--- config.mk ---
export PLATFORM = asap7
export DESIGN_NAME = bs_dispatch_scheduler
export DESIGN_NICKNAME = d
export VERILOG_FILES = /design/src/rtl/bs_sched_pkg.sv /design/src/rtl/bs_rr_arbiter.sv /design/src/rtl/bs_dispatch_scheduler.sv
export SDC_FILE = /design/constraint.sdc
export NUM_CORES = 1
export LEC_CHECK = 0
export BUFFER_PORTS_ARGS = -buffer_cell BUFx4_ASAP7_75t_R
export CORE_MARGIN = 3
export CORE_UTILIZATION = 35
export CORNER = TC
export CTS_BUF_LIST = BUFx4_ASAP7_75t_R
export DETAILED_ROUTE_END_ITERATION = 10
export SYNTH_ARGS = -nofsm -noshare
export SYNTH_HDL_FRONTEND = slang
export SYNTH_SLANG_ARGS = --single-unit
--- constraint.sdc ---
# times in ps, capacitances in fF
create_clock -name clock_i -period 540 [get_ports clock_i]
set_input_delay 54 -clock clock_i [delete_from_list [all_inputs] [get_ports clock_i]]
set_output_delay 54 -clock clock_i [all_outputs]
set_load 0.5 [all_outputs]
--- src/rtl/bs_sched_pkg.sv ---
// Shared types for the Black-Scholes dispatch scheduler and its neighbours.
// Holds the default engine count shared by the engine container and the result writer.
// Carries no logic, only enum typedefs and constants.
package bs_sched_pkg;

    // Default engine count. The engine container and the memory writer use it as well.
    localparam int BSMODS_DEF = 4;

    // Round-level sequencing state.
    typedef enum logic [1:0] {
        IDLE = 2'd0,
        RUN  = 2'd1,
        DONE = 2'd2
    } sched_state_e;

    // Per-engine occupancy state.
    typedef enum logic [1:0] {
        FREE   = 2'd0,
        LOADED = 2'd1,
        BUSY   = 2'd2
    } eng_state_e;

endpackage

--- src/rtl/bs_rr_arbiter.sv ---
// Round-robin picker: first requester at or after ptr_i wins. Output is a one-hot grant plus its index.
// Latency: purely combinational, 0 cycles.
// Backpressure: none. The caller gates req_i, and a zero request vector yields no grant.
// Ports: req_i   request vector
//        ptr_i   index of the highest-priority requester
//        gnt_o   one-hot grant
//        gnt_idx_o  index of the granted requester
//        gnt_vld_o  a grant was made
module bs_rr_arbiter #(
    parameter int N  = 4,
    parameter int IW = 2
) (
    input  logic [N-1:0]  req_i,
    input  logic [IW-1:0] ptr_i,
    output logic [N-1:0]  gnt_o,
    output logic [IW-1:0] gnt_idx_o,
    output logic          gnt_vld_o
);

    logic          found;
    logic [IW-1:0] idx;

    always_comb begin
        gnt_o     = '0;
        gnt_idx_o = '0;
        found     = 1'b0;
        idx       = '0;
        // Walk the requesters starting at the pointer and wrapping. The first hit wins.
        for (int i = 0; i < N; i++) begin
            idx = IW'((int'(ptr_i) + i) % N);
            if (!found && req_i[idx]) begin
                found      = 1'b1;
                gnt_o[idx] = 1'b1;
                gnt_idx_o  = idx;
            end
        end
    end

    assign gnt_vld_o = found;

endmodule

--- src/rtl/bs_dispatch_scheduler.sv ---
// Sequences one pricing round: it hands each option packet to a free BS engine by round-robin,
// drives that engine's start handshake, counts completions and runs the round cycle counter (Clocks).
// Latency: packet accept to BS_START is 1 cycle, and the final BS_DONE to the round_done pulse is 1 cycle.
// Backpressure: pkt_ready_o stays low while no engine is eligible or the round quota is dispatched.
// Ports: clock_i/reset_i  clock and synchronous active-high reset
//        round_start_i/round_len_i  begin a round of round_len_i packets
//        pkt_valid_i/pkt_ready_o    packet handshake with the packet assembler
//        REG_READY_i, hasUnusedData_i, BS_READY_i, BS_IDLE_i, BS_DONE_i  engine status
//        regEn_o, BS_START_o      engine load strobe and ap_start
//        DONE_TRANSMITTING_i      host readback finished
//        Clocks_o, round_done_o, busy_o, err_sticky_o  round status
module bs_dispatch_scheduler
    import bs_sched_pkg::*;
#(
    parameter int BSMODS = BSMODS_DEF,
    parameter int CNT_W  = 16,
    parameter int CLK_W  = 32
) (
    input  logic              clock_i,
    input  logic              reset_i,
    input  logic              round_start_i,
    input  logic [CNT_W-1:0]  round_len_i,
    input  logic              pkt_valid_i,
    output logic              pkt_ready_o,
    input  logic [BSMODS-1:0] REG_READY_i,
    input  logic [BSMODS-1:0] hasUnusedData_i,
    input  logic [BSMODS-1:0] BS_READY_i,
    input  logic [BSMODS-1:0] BS_IDLE_i,
    input  logic [BSMODS-1:0] BS_DONE_i,
    input  logic              DONE_TRANSMITTING_i,
    output logic [BSMODS-1:0] regEn_o,
    output logic [BSMODS-1:0] BS_START_o,
    output logic [CLK_W-1:0]  Clocks_o,
    output logic              round_done_o,
    output logic              busy_o,
    output logic              err_sticky_o
);

    localparam int IW = (BSMODS > 1) ? $clog2(BSMODS) : 1;

    sched_state_e      state_q, state_d;
    eng_state_e        eng_q [BSMODS];
    eng_state_e        eng_d [BSMODS];
    logic [BSMODS-1:0] start_q, start_d;
    logic [IW-1:0]     ptr_q, ptr_d;
    logic [CNT_W-1:0]  len_q, len_d;
    logic [CNT_W-1:0]  disp_q, disp_d;
    logic [CNT_W-1:0]  comp_q, comp_d;
    logic [CLK_W-1:0]  clk_q, clk_d;
    logic              rdone_q, rdone_d;
    logic              err_q, err_d;

    logic              dispatch_en;
    logic [BSMODS-1:0] req;
    logic [BSMODS-1:0] gnt;
    logic [IW-1:0]     gnt_idx;
    logic              gnt_vld;
    logic [CNT_W-1:0]  done_cnt;
    logic              spurious;

    // An engine is eligible only when it is FREE in our books and also reports itself loadable and idle.
    assign dispatch_en = (state_q == RUN) && (disp_q < len_q) && pkt_valid_i;

    always_comb begin
        req = '0;
        for (int k = 0; k < BSMODS; k++) begin
            req[k] = dispatch_en && (eng_q[k] == FREE) && REG_READY_i[k] && BS_IDLE_i[k];
        end
    end

    bs_rr_arbiter #(
        .N  (BSMODS),
        .IW (IW)
    ) u_rr_arbiter (
        .req_i     (req),
        .ptr_i     (ptr_q),
        .gnt_o     (gnt),
        .gnt_idx_o (gnt_idx),
        .gnt_vld_o (gnt_vld)
    );

    assign pkt_ready_o = gnt_vld;
    assign regEn_o     = gnt;

    // Per-engine bookkeeping. A BS_DONE counts only from BUSY, or from LOADED in the same cycle
    // the engine takes its inputs. Any other BS_DONE is spurious.
    always_comb begin
        done_cnt = '0;
        spurious = 1'b0;
        start_d  = '0;
        for (int k = 0; k < BSMODS; k++) begin
            eng_d[k] = eng_q[k];
        end
        for (int k = 0; k < BSMODS; k++) begin
            unique case (eng_q[k])
                FREE: begin
                    if (BS_DONE_i[k]) begin
                        spurious = 1'b1;
                    end
                    if (gnt[k]) begin
                        eng_d[k]   = LOADED;
                        start_d[k] = 1'b1;
                    end
                end
                LOADED: begin
                    if (BS_READY_i[k]) begin
                        if (BS_DONE_i[k]) begin
                            eng_d[k] = FREE;
                            done_cnt = done_cnt + CNT_W'(1);
                        end else begin
                            eng_d[k] = BUSY;
                        end
                    end else begin
                        // Keep asserting start for as long as the input register holds the packet.
                        start_d[k] = hasUnusedData_i[k];
                        if (BS_DONE_i[k]) begin
                            spurious = 1'b1;
                        end
                    end
                end
                BUSY: begin
                    if (BS_DONE_i[k]) begin
                        eng_d[k] = FREE;
                        done_cnt = done_cnt + CNT_W'(1);
                    end
                end
                default: eng_d[k] = FREE;
            endcase
        end
    end

    // Round FSM and counters. The exit test uses the next completion count, so round_done
    // rises one cycle after the final BS_DONE.
    always_comb begin
        state_d = state_q;
        len_d   = len_q;
        disp_d  = disp_q;
        comp_d  = comp_q;
        clk_d   = clk_q;
        rdone_d = 1'b0;
        err_d   = err_q;
        ptr_d   = ptr_q;
        if (gnt_vld) begin
            ptr_d = (gnt_idx == IW'(BSMODS - 1)) ? '0 : gnt_idx + IW'(1);
        end
        unique case (state_q)
            IDLE: begin
                if (round_start_i) begin
                    state_d = RUN;
                    len_d   = round_len_i;
                    disp_d  = '0;
                    comp_d  = '0;
                    clk_d   = '0;
                end
            end
            RUN: begin
                if (!(&clk_q)) begin
                    clk_d = clk_q + CLK_W'(1);
                end
                if (gnt_vld) begin
                    disp_d = disp_q + CNT_W'(1);
                end
                // Clamp at len_q so a stray count can never push the counter past the round size.
                if ((len_q - comp_q) <= done_cnt) begin
                    comp_d = len_q;
                end else begin
                    comp_d = comp_q + done_cnt;
                end
                if (spurious) begin
                    err_d = 1'b1;
                end
                if (comp_d == len_q) begin
                    state_d = DONE;
                    rdone_d = 1'b1;
                end
            end
            DONE: begin
                if (DONE_TRANSMITTING_i) begin
                    state_d = IDLE;
                end
            end
            default: state_d = IDLE;
        endcase
    end

    always_ff @(posedge clock_i) begin
        if (reset_i) begin
            state_q <= IDLE;
            for (int k = 0; k < BSMODS; k++) begin
                eng_q[k] <= FREE;
            end
            start_q <= '0;
            ptr_q   <= '0;
            len_q   <= '0;
            disp_q  <= '0;
            comp_q  <= '0;
            clk_q   <= '0;
            rdone_q <= 1'b0;
            err_q   <= 1'b0;
        end else begin
            state_q <= state_d;
            eng_q   <= eng_d;
            start_q <= start_d;
            ptr_q   <= ptr_d;
            len_q   <= len_d;
            disp_q  <= disp_d;
            comp_q  <= comp_d;
            clk_q   <= clk_d;
            rdone_q <= rdone_d;
            err_q   <= err_d;
        end
    end

    assign BS_START_o   = start_q;
    assign Clocks_o     = clk_q;
    assign round_done_o = rdone_q;
    assign busy_o       = (state_q != IDLE);
    assign err_sticky_o = err_q;

endmodule

# Word level (Yosys, flattened, before mapping)
# Index checks and enable logic that the tools add are counted.
dict set report classes {
  shifts 0
  order_cmp 10
  muxes 99
  n_mul 0
  reduce_logical 43
  div 0
  n_eq_ne 29
  addsub 11
  n_bitwise 4
}
# cell n
set ops {}
lappend ops {{2-to-1 mux 16 bit} 10}
lappend ops {{one-hot mux 16 bit (2 select lines)} 5}
lappend ops {{adder 16 x 1 -> 16 bit, second input constant} 4}
lappend ops {{2-to-1 mux 32 bit} 2}
lappend ops {{one-hot mux 32 bit (2 select lines)} 1}
lappend ops {{2-to-1 mux 2 bit} 24}
lappend ops {{adder 32 x 1 -> 32 bit, second input constant} 1}
lappend ops {{!= test 2 bit, second input constant} 16}
lappend ops {{AND reduction 32 bit} 1}
lappend ops {{2-to-1 mux 1 bit} 31}
lappend ops {{one-hot mux 2 bit (3 select lines)} 5}
lappend ops {{logical AND 1 bit} 21}
lappend ops {{AND reduction 3 bit} 7}
lappend ops {{one-hot mux 1 bit (2 select lines)} 9}
lappend ops {{adder 16 bit} 1}
lappend ops {{equality test 16 bit} 1}
lappend ops {{<= comparator 16 bit} 1}
lappend ops {{< comparator 16 bit} 1}
lappend ops {{2-to-1 mux 4 bit} 4}
lappend ops {{subtractor 16 bit} 1}
lappend ops {{equality test 2 bit, second input constant} 6}
lappend ops {{< comparator 2 x 3 -> 1 bit, second input constant} 4}
lappend ops {{bitwise OR 4 bit} 3}
lappend ops {{equality test 2 x 1 -> 1 bit, second input constant} 5}
lappend ops {{12 further kinds} 32}
dict set report totals {
  out_inout_bits 44
  ramBits 0
  latchBits 0
  regBits 98
  mem_bits_ro 0
  n_memories 0
  wordCells 209
}

# Logic depth before layout (Yosys ltp)
# Gate-level depths: netlist (run 1).
dict set report depth {
  depth_word 21
  mapped_depth 17
  depth_no_buf 15
}

# Modules after synthesis
# A second synthesis (run 1) with hierarchy kept.
dict set report unflattened {
  cells_unflattened 814
  area_unflattened_um2 98.707
}
# mod instances cells_per_inst area_per_inst_um2
set modules_own_cells {}
lappend modules_own_cells {bs_dispatch_scheduler 1 785 95.470}
lappend modules_own_cells {bs_rr_arbiter 1 29 3.237}

# Worst setup path before layout (run 1)
# No wires, ideal clock.
dict set report synth_path {
  kind {register to register}
  startpoint {register comp_q[0]}
  endpoint {register comp_q[15]}
  arrival_ps 529.6
  setup_ps 20.3
  required_ps 519.7
  path_buffers 1
  setup_slack_ps -9.9
  stages_incl_launch_ff 17
  path_cell_list {DFFHQNx1 > INVx1 > AND2x2 > FAx1 > MAJx2 > OA211x2 > AO32x1 > OR5x1 > AND4x2 > XNOR2x1 > OA211x2 > OA21x2 > OA211x2 > BUFx6f > OR5x1 > NAND2x1 > AO221x2}
}
dict set report synth_between {
  elab_chain_len 5
  elab_cells_between_ends 6
  classes_between {2 x add/sub; 1 x order compare; 3 x mux}
}
# item line_no
set synth_lines {}
lappend synth_lines {{start, declared} bs_dispatch_scheduler.sv:48} ;# logic [CNT_W-1:0] comp_q, comp_d;
lappend synth_lines {{start signal, assigned} bs_dispatch_scheduler.sv:207} ;# comp_q <= comp_d;
lappend synth_lines {{subtractor 16 bit} bs_dispatch_scheduler.sv:164} ;# if ((len_q - comp_q) <= done_cnt) begin
lappend synth_lines {{<= comparator 16 bit} bs_dispatch_scheduler.sv:164}
lappend synth_lines {{2-to-1 mux 16 bit *} bs_dispatch_scheduler.sv:164}
lappend synth_lines {{2-to-1 mux 16 bit *} bs_dispatch_scheduler.sv:146} ;# unique case (state_q)
lappend synth_lines {{one-hot mux 16 bit (2 select lines) *} bs_dispatch_scheduler.sv:146}
# Every way passes the cells marked *; elsewhere a longest branch is shown, timed or not. The select of a mux whose other input is x is not followed.
# A chain may end at the register's enable or synchronous reset.

# Final worst setup path (run 1)
dict set report layout_path {
  startpoint {register len_q[6]}
  endpoint {register comp_q[15]}
}
dict set report layout_between {
  elab_chain_len 5
}
# item line_no
set layout_lines {}
lappend layout_lines {{start, declared} bs_dispatch_scheduler.sv:46} ;# logic [CNT_W-1:0] len_q, len_d;
lappend layout_lines {{start signal, assigned} bs_dispatch_scheduler.sv:205} ;# len_q <= len_d;
lappend layout_lines {{subtractor 16 bit} bs_dispatch_scheduler.sv:164}
lappend layout_lines {{<= comparator 16 bit} bs_dispatch_scheduler.sv:164}
lappend layout_lines {{2-to-1 mux 16 bit} bs_dispatch_scheduler.sv:164}
lappend layout_lines {{2-to-1 mux 16 bit} bs_dispatch_scheduler.sv:146}
lappend layout_lines {{one-hot mux 16 bit (2 select lines)} bs_dispatch_scheduler.sv:146}
# Every way passes these cells. The select of a mux whose other input is x is not followed.

==> results of run 1 <==
cell usage in the layout, fill, tap and decap left out, drive strengths merged, types with 2 or more instances in the layout:
| cell type | count |
|---|---|
| AO21 | 50 |
| AND4 | 11 |
| DFFHQN | 98 |
| NAND2 | 81 |
| OR2 | 18 |
| AOI21 | 9 |
| NOR2 | 17 |
| AO22 | 8 |
| AOI211 | 12 |
| FA | 2 |
| OA211 | 46 |
| XOR2 | 4 |
| AO32 | 11 |
| OAI22 | 5 |
| AND5 | 5 |
| AND2 | 44 |
| OA222 | 2 |
| AND3 | 52 |
| OR5 | 10 |
| OA21 | 25 |
| XNOR2 | 33 |
| OR3 | 77 |
| AO221 | 9 |
| OAI21 | 17 |
| INV | 121 |
| OR4 | 19 |
| BUF | 173 |
| AO211 | 2 |
| MAJ | 8 |
| OA31 | 2 |
report_power, final:
part           internal (mW)  switching [mW]
Combinational         0.0627          0.0542
Sequential             0.220         0.00592
Clock                 0.0389          0.0779
Total                  0.322           0.138
logic make-up (layout without fill, tap and decap cells):
kind of cell    Yosys count  in the layout
simple gates            335            335
compound gates          202            202
buf+inv                 150            295
flops                    98             98
xor+xnor                 37             37
fa+ha+maj                10             10
repair_timing:
action                     4_1_cts  5_1_grt
pin swaps                        9       36
setup buffers                    8       20
gates resized for setup         12       18
cloned                           0        3
setup endpoints to repair        4       20
final timing paths:
check,startpoint,end,slack [ps],cells after the start
max,len_q[6],comp_q[15],-0.9,15
min,BS_DONE_i[0],eng_q[7],10,3
max reg2reg,len_q[6],comp_q[15],-0.9,15
min reg2reg,disp_q[15],disp_q[15],60,1
state kept, by name, indices dropped and copies added (netlist names):
name          count
err_sticky_o      1
round_done_o      1
eng_q             8
state_q           2
ptr_q             2
disp_q           16
BS_START_o        4
Clocks_o         32
len_q            16
comp_q           16
area by class of cell:
type / instances / area share (%)
clock inverter: 6 / 0.607
multi-input combinational: 584 / 52.8
sequential: 98 / 24.3
clock buffer: 10 / 0.868
timing repair buffer: 163 / 14.0
tap: 122 / 3.02
inverter: 116 / 4.34
critical path: cells and delay by family (launching register included):
| family | cells | cell delay [ps] |
|---|---|---|
| buffers and inverters | 2 | 54 |
| flip-flops | 1 | 68 |
| XOR/XNOR | 2 | 58 |
| AO/OA/AOI/OAI | 6 | 204 |
| AND/OR/NAND/NOR | 5 | 144 |
through the flow:
step / cell area, µm² / total power [mW]
after floorplan: 97.9 / 0.319
after global placement: 112 / 0.345
after detailed placement: 112 / 0.345
after CTS: 115 / 0.457
after global routing: 118 / 0.473
final: 118 / 0.460
metal layers:
layer | global-route usage, % | routed length (µm) | vias to the layer above
M7 | 0 | 0 | -
M2 | 11.3 | 882 | 4240
M1 | - | - | 3193
M5 | 1.90 | 120 | 0
M3 | 10.5 | 1160 | 370
M6 | 0 | 0 | 0
M4 | 2.16 | 217 | 83
==> run summary, run 1 <==
status = complete, but fails checks
violated checks = negative setup slack
syn nets = 875
Peak VDD IR = 1.29 mV
die footprint = 516 µm²
top-count cell post-synth = INVx1
Setup crit end kind = flop
nets = 1015
CP max stage cell = DFFHQNx1
pre-CTS setup slack = 4.82 ps
RSZ-0062 raised after global routing = true
TritonCTS sink count = 98
footprint of the multi-input gates = 62.1 µm²
Final Hold Vio Count = 0
Top-Level Pins = 85
share of layout cells above drive strength 1 = 38.6%
FF+latch count, synth = 98
htree depth = 3
die width = 22.7 µm
xor-xnor portion of the synthesized cell area = 6.11%
antenna-violating nets left = 0
Compound-Gate Fraction of Synth Area = 24.2%
drt total wl = 2.38 mm
Synth async-reset ratio = 0%
most frequent CP cell = OA211x2
Critical Path Source Type = flop
gr ovfl total = 0
largest net degree at the start of global routing = 41
Hold Path Class = in -> reg
Yosys warning count = 1
crit path kind = reg -> reg
mean number of vias per cell = 7.18
post-synthesis simple-gate area fraction = 31.0%
CORE AREA = 275 µm²
most area-hungry cell type in the Yosys netlist = DFFHQNx1
leakage power total = 122 nW
Starting Density = 35.6%
CP max stage delay = 68 ps
Commonest cells post-synth = 116 x INVx1, 98 x DFFHQNx1, 80 x NAND2x1
# diodes = 0
top cells by area, synth = DFFHQNx1 29%, NAND2x1 7.2%, OR3x1 6.9%
RD Place Congestion = 0.543
total number of vias = 7886
top_reg_cell synth = DFFHQNx1
Worst Tran Pin Value = 128 ps
fmax = 1850 MHz
syn avg cell area = 0.118 µm²
placed cells = 1052
first-pass GRT wire length = 3.56 mm
post-route clock period utilization = 100%
drt pass-1 iters = 4
critical path arrival = 597 ps
MaxCap Viol Count = 0
GRT Util Overall = 5.31%
DRC viols = 0
CP required = 596 ps
Netlist cell types = 43
Layout area overhead = 20.3%
worst setup margin = -0.894 ps
Reg area = 28.6 µm²
setup TNS = -0.894 ps
Slew HR = 60.1%
Num CTS Buffers = 9
final hold slack = 10.1 ps
clk root buf = BUFx4
FILL cells = 1396
Rows = 61
Clock Path Buffers = 2
Tmin final = 541 ps
post-synth top area share = 29.2%
clk_skew = 5.99 ps
Cell Chain, Critical Path = BUFx3 -> XNOR2x2 -> AND3x1 -> OA211x2 -> AO32x1 -> OR5x1 -> AND4x2 -> XNOR2x1 -> OA211x2 -> OA21x2 -> OA211x2 -> BUFx6f -> OR5x1 -> NAND2x1 -> AO221x2
Power Dens Cells = 3910 mW/mm²
Crit Path Max Fanout = 6
vias in the first global route = 7106
cts hold-fix bufs = 0
adder-cell share of the synthesized area = 1.49%
post-route insts no fill = 1099
sequential cell area fraction in the yosys report = 29.2%
1st-iter DRT viols = 177
die extent in y = 22.7 µm
Final setup viols = 1
latest clock arrival within the worst-skew pair = 68 ps
Syn Inst Count = 832
largest family of logic cells by synthesized area = simple AND/OR/NAND/NOR gates
Clock Pin Slew Worst Setup and Hold Paths = 30 ps
Slew Viols, Final = 0
wire per inst = 2.17 µm
TritonCTS clock tree = built
HPWL after DPL = 1.85 mm
Layout Utilization = 42.8%
port bufs = 84
synthesized area = 97.8 µm²
Note: power is estimated with default switching activity, not from simulation.
==> inputs of run 2 (changes only) <==
Settings changed: ABC_AREA set to 1, GPL_TIMING_DRIVEN set to 0.
==> run 2 against run 1 <==
  * Global-route usage hardly changed
  * Sequential cell count unchanged
  * Design area rose by 18%
  * The run still ends with negative setup slack unresolved
  * Largest power group is now combinational cells
  * Worst hold slack got worse by 0.61 ps
==> run summary, run 2 <==
Layout area overhead = 15.5%
Compound-Gate Fraction of Synth Area = 25.6%
xor-xnor portion of the synthesized cell area = 8.01%
Slew HR = 68.9%
nets = 1240
top_reg_cell synth = DFFHQNx1
gr ovfl total = 0
syn avg cell area = 0.113 µm²
CORE AREA = 335 µm²
htree depth = 3
Commonest cells post-synth = 170 x INVx1, 131 x NAND2x1, 120 x NOR2x1
clk root buf = BUFx4
sequential cell area fraction in the yosys report = 23.7%
CP required = 486 ps
Top-Level Pins = 85
DRC viols = 0
status = complete, but fails checks
Reg area = 28.7 µm²
die extent in y = 24.6 µm
Slew Viols, Final = 0
Critical Path Source Type = flop
Final Hold Vio Count = 0
drt total wl = 2.72 mm
# diodes = 0
FF+latch count, synth = 98
Largest register FFs = 32
Reg-to-Reg End = Clocks_o[26]
sink of the worst hold path = len_q[12]
Detail Route M3 WL = 1.27 mm
Hold Crit Depth = 2
final hold slack = 9.51 ps
Worst Tran Pin Value = 99.5 ps
port bufs = 83
top cells by area, synth = DFFHQNx1 24%, AOI21x1 9.7%, NAND2x1 9.5%
first-pass GRT wire length = 4.18 mm
total number of vias = 8756
RSZ-0062 raised after global routing = true
latest clock arrival within the worst-skew pair = 70 ps
critical path arrival = 500 ps
R2R setup slack = 28 ps
leakage power total = 130 nW
top-count cell post-synth = INVx1
Netlist cell types = 43
vias in the first global route = 8152
cell area after layout = 139 µm²
MaxCap Viol Count = 0
footprint of the multi-input gates = 81.3 µm²
antenna-violating nets left = 0
largest family of logic cells by synthesized area = simple AND/OR/NAND/NOR gates
drt pass-1 iters = 4
WL M2 = 1.09 mm
Hold Path Class = in -> reg
Placed Instance Area = 133 µm²
crit path kind = reg -> out
most frequent cells in the layout = 167 x INVx1, 130 x NAND2x1, 117 x NOR2x1
clk_skew = 6.68 ps
post-synthesis simple-gate area fraction = 32.7%
Num CTS Buffers = 9
largest net degree at the start of global routing = 18
Syn Inst Count = 1062
Tmin final = 554 ps
post-route clock period utilization = 103%
adder-cell share of the synthesized area = 0.883%
Final setup viols = 4
post-route insts no fill = 1336
hold wc startpoint = round_len_i[12]
commonest non-fill, non-tap cell in the layout = INVx1
worst setup margin = -14.2 ps
RD Place Congestion = 0.546
HPWL after DPL = 2.24 mm
mean number of vias per cell = 6.55
violated checks = negative setup slack
TritonCTS sink count = 98
wire per inst = 2.04 µm
die footprint = 603 µm²
Power Dens Cells = 6330 mW/mm²
Clock Path Buffers = 2
1st-iter DRT viols = 89
Rows = 67
Peak VDD IR = 2.79 mV
Clock Pin Slew Worst Setup and Hold Paths = 34 ps
M4 routed WL = 256 µm
Synth async-reset ratio = 0%
FILL cells = 1738
Yosys warning count = 1
syn nets = 1105
synthesized area = 121 µm²
GRT Util Overall = 5.34%
worst reg2reg startpoint = Clocks_o[0]
Starting Density = 36.0%
post-synth top area share = 23.7%
pre-CTS setup slack = -10.4 ps
placed cells = 1279
Layout Utilization = 41.5%
Setup crit end kind = primary output
fmax = 1800 MHz
Crit Path Max Fanout = 9
die width = 24.6 µm
TritonCTS clock tree = built
setup TNS = -46.5 ps
most area-hungry cell type in the Yosys netlist = DFFHQNx1
total power = 0.881 mW
R2R cell count = 17
share of layout cells above drive strength 1 = 32.3%
## run 2: cell families (layout without fill, tap and decap cells)
family,Yosys count,in the layout
AND/OR/NAND/NOR,406,406
flip-flops,98,98
XOR/XNOR,60,60
adder cells (fa/ha/maj),7,7
buffers and inverters,216,356
AO/OA/AOI/OAI,275,275
## run 2: report_power, final
group	internal (mW)	leakage, nW	total, mW	switching, mW
Sequential	0.241	22.0	0.254	0.0134
Clock	0.0374	1.80	0.119	0.0818
Combinational	0.225	106	0.507	0.282
Total	0.503	130	0.881	0.377
## run 2: how the worst max path moves through the flow
stage	from	end	slack (ps)	cells past startpoint
floorplan	len_q[1]	disp_q[9]	63	16
global placement	len_q[1]	regEn_o[3]	-8	17
detailed placement	len_q[1]	regEn_o[3]	-10	17
CTS	len_q[6]	regEn_o[3]	-18	20
global route	disp_q[15]	regEn_o[2]	-41	18
finish	len_q[6]	regEn_o[2]	-14	19
## run 2: timing repair
action	in CTS	in global routing
pin swaps	8	6
gates cloned	0	0
setup buffers	32	8
resized for setup	11	8
hold buffers	1	0
endpoints found under the hold margin	1	0
endpoints found under the setup margin	5	17
## run 2: cell type report
type                       count  area share (%)
timing repair buffer         124            8.80
clock inverter                 7           0.754
sequential                    98            20.6
multi-input combinational    748            58.4
buffer                        36            2.13
clock buffer                   9           0.660
tap                          134            2.81
inverter                     180            5.81
## run 2: critical path, cell delays in order (launching register included)
cell	delay, ps
DFFHQNx1	68
INVx3	18
NOR2x1	15
INVx1	11
AND3x1	31
NAND2x1	13
OAI21x1	15
AOI21x1	13
OAI21x1	16
BUFx6f	23
OAI21x1	19
AOI21x1	24
NOR2x2	24
NOR3x1	21
BUFx3	23
NAND3x1	12
NAND2x2	23
NAND2x1	20
INVx1	12
BUFx4	23
## run 2: layer usage
metal  global-route usage, %  vias to the layer above  share of wire (%)
M4                      2.25                       76                9.4
M1                         -                     3660                  -
M5                      1.57                        2                3.9
M7                         0                        -                  0
M2                      11.7                     4709                 40
M3                      10.4                      309                 47
M6                         0                        0                  0
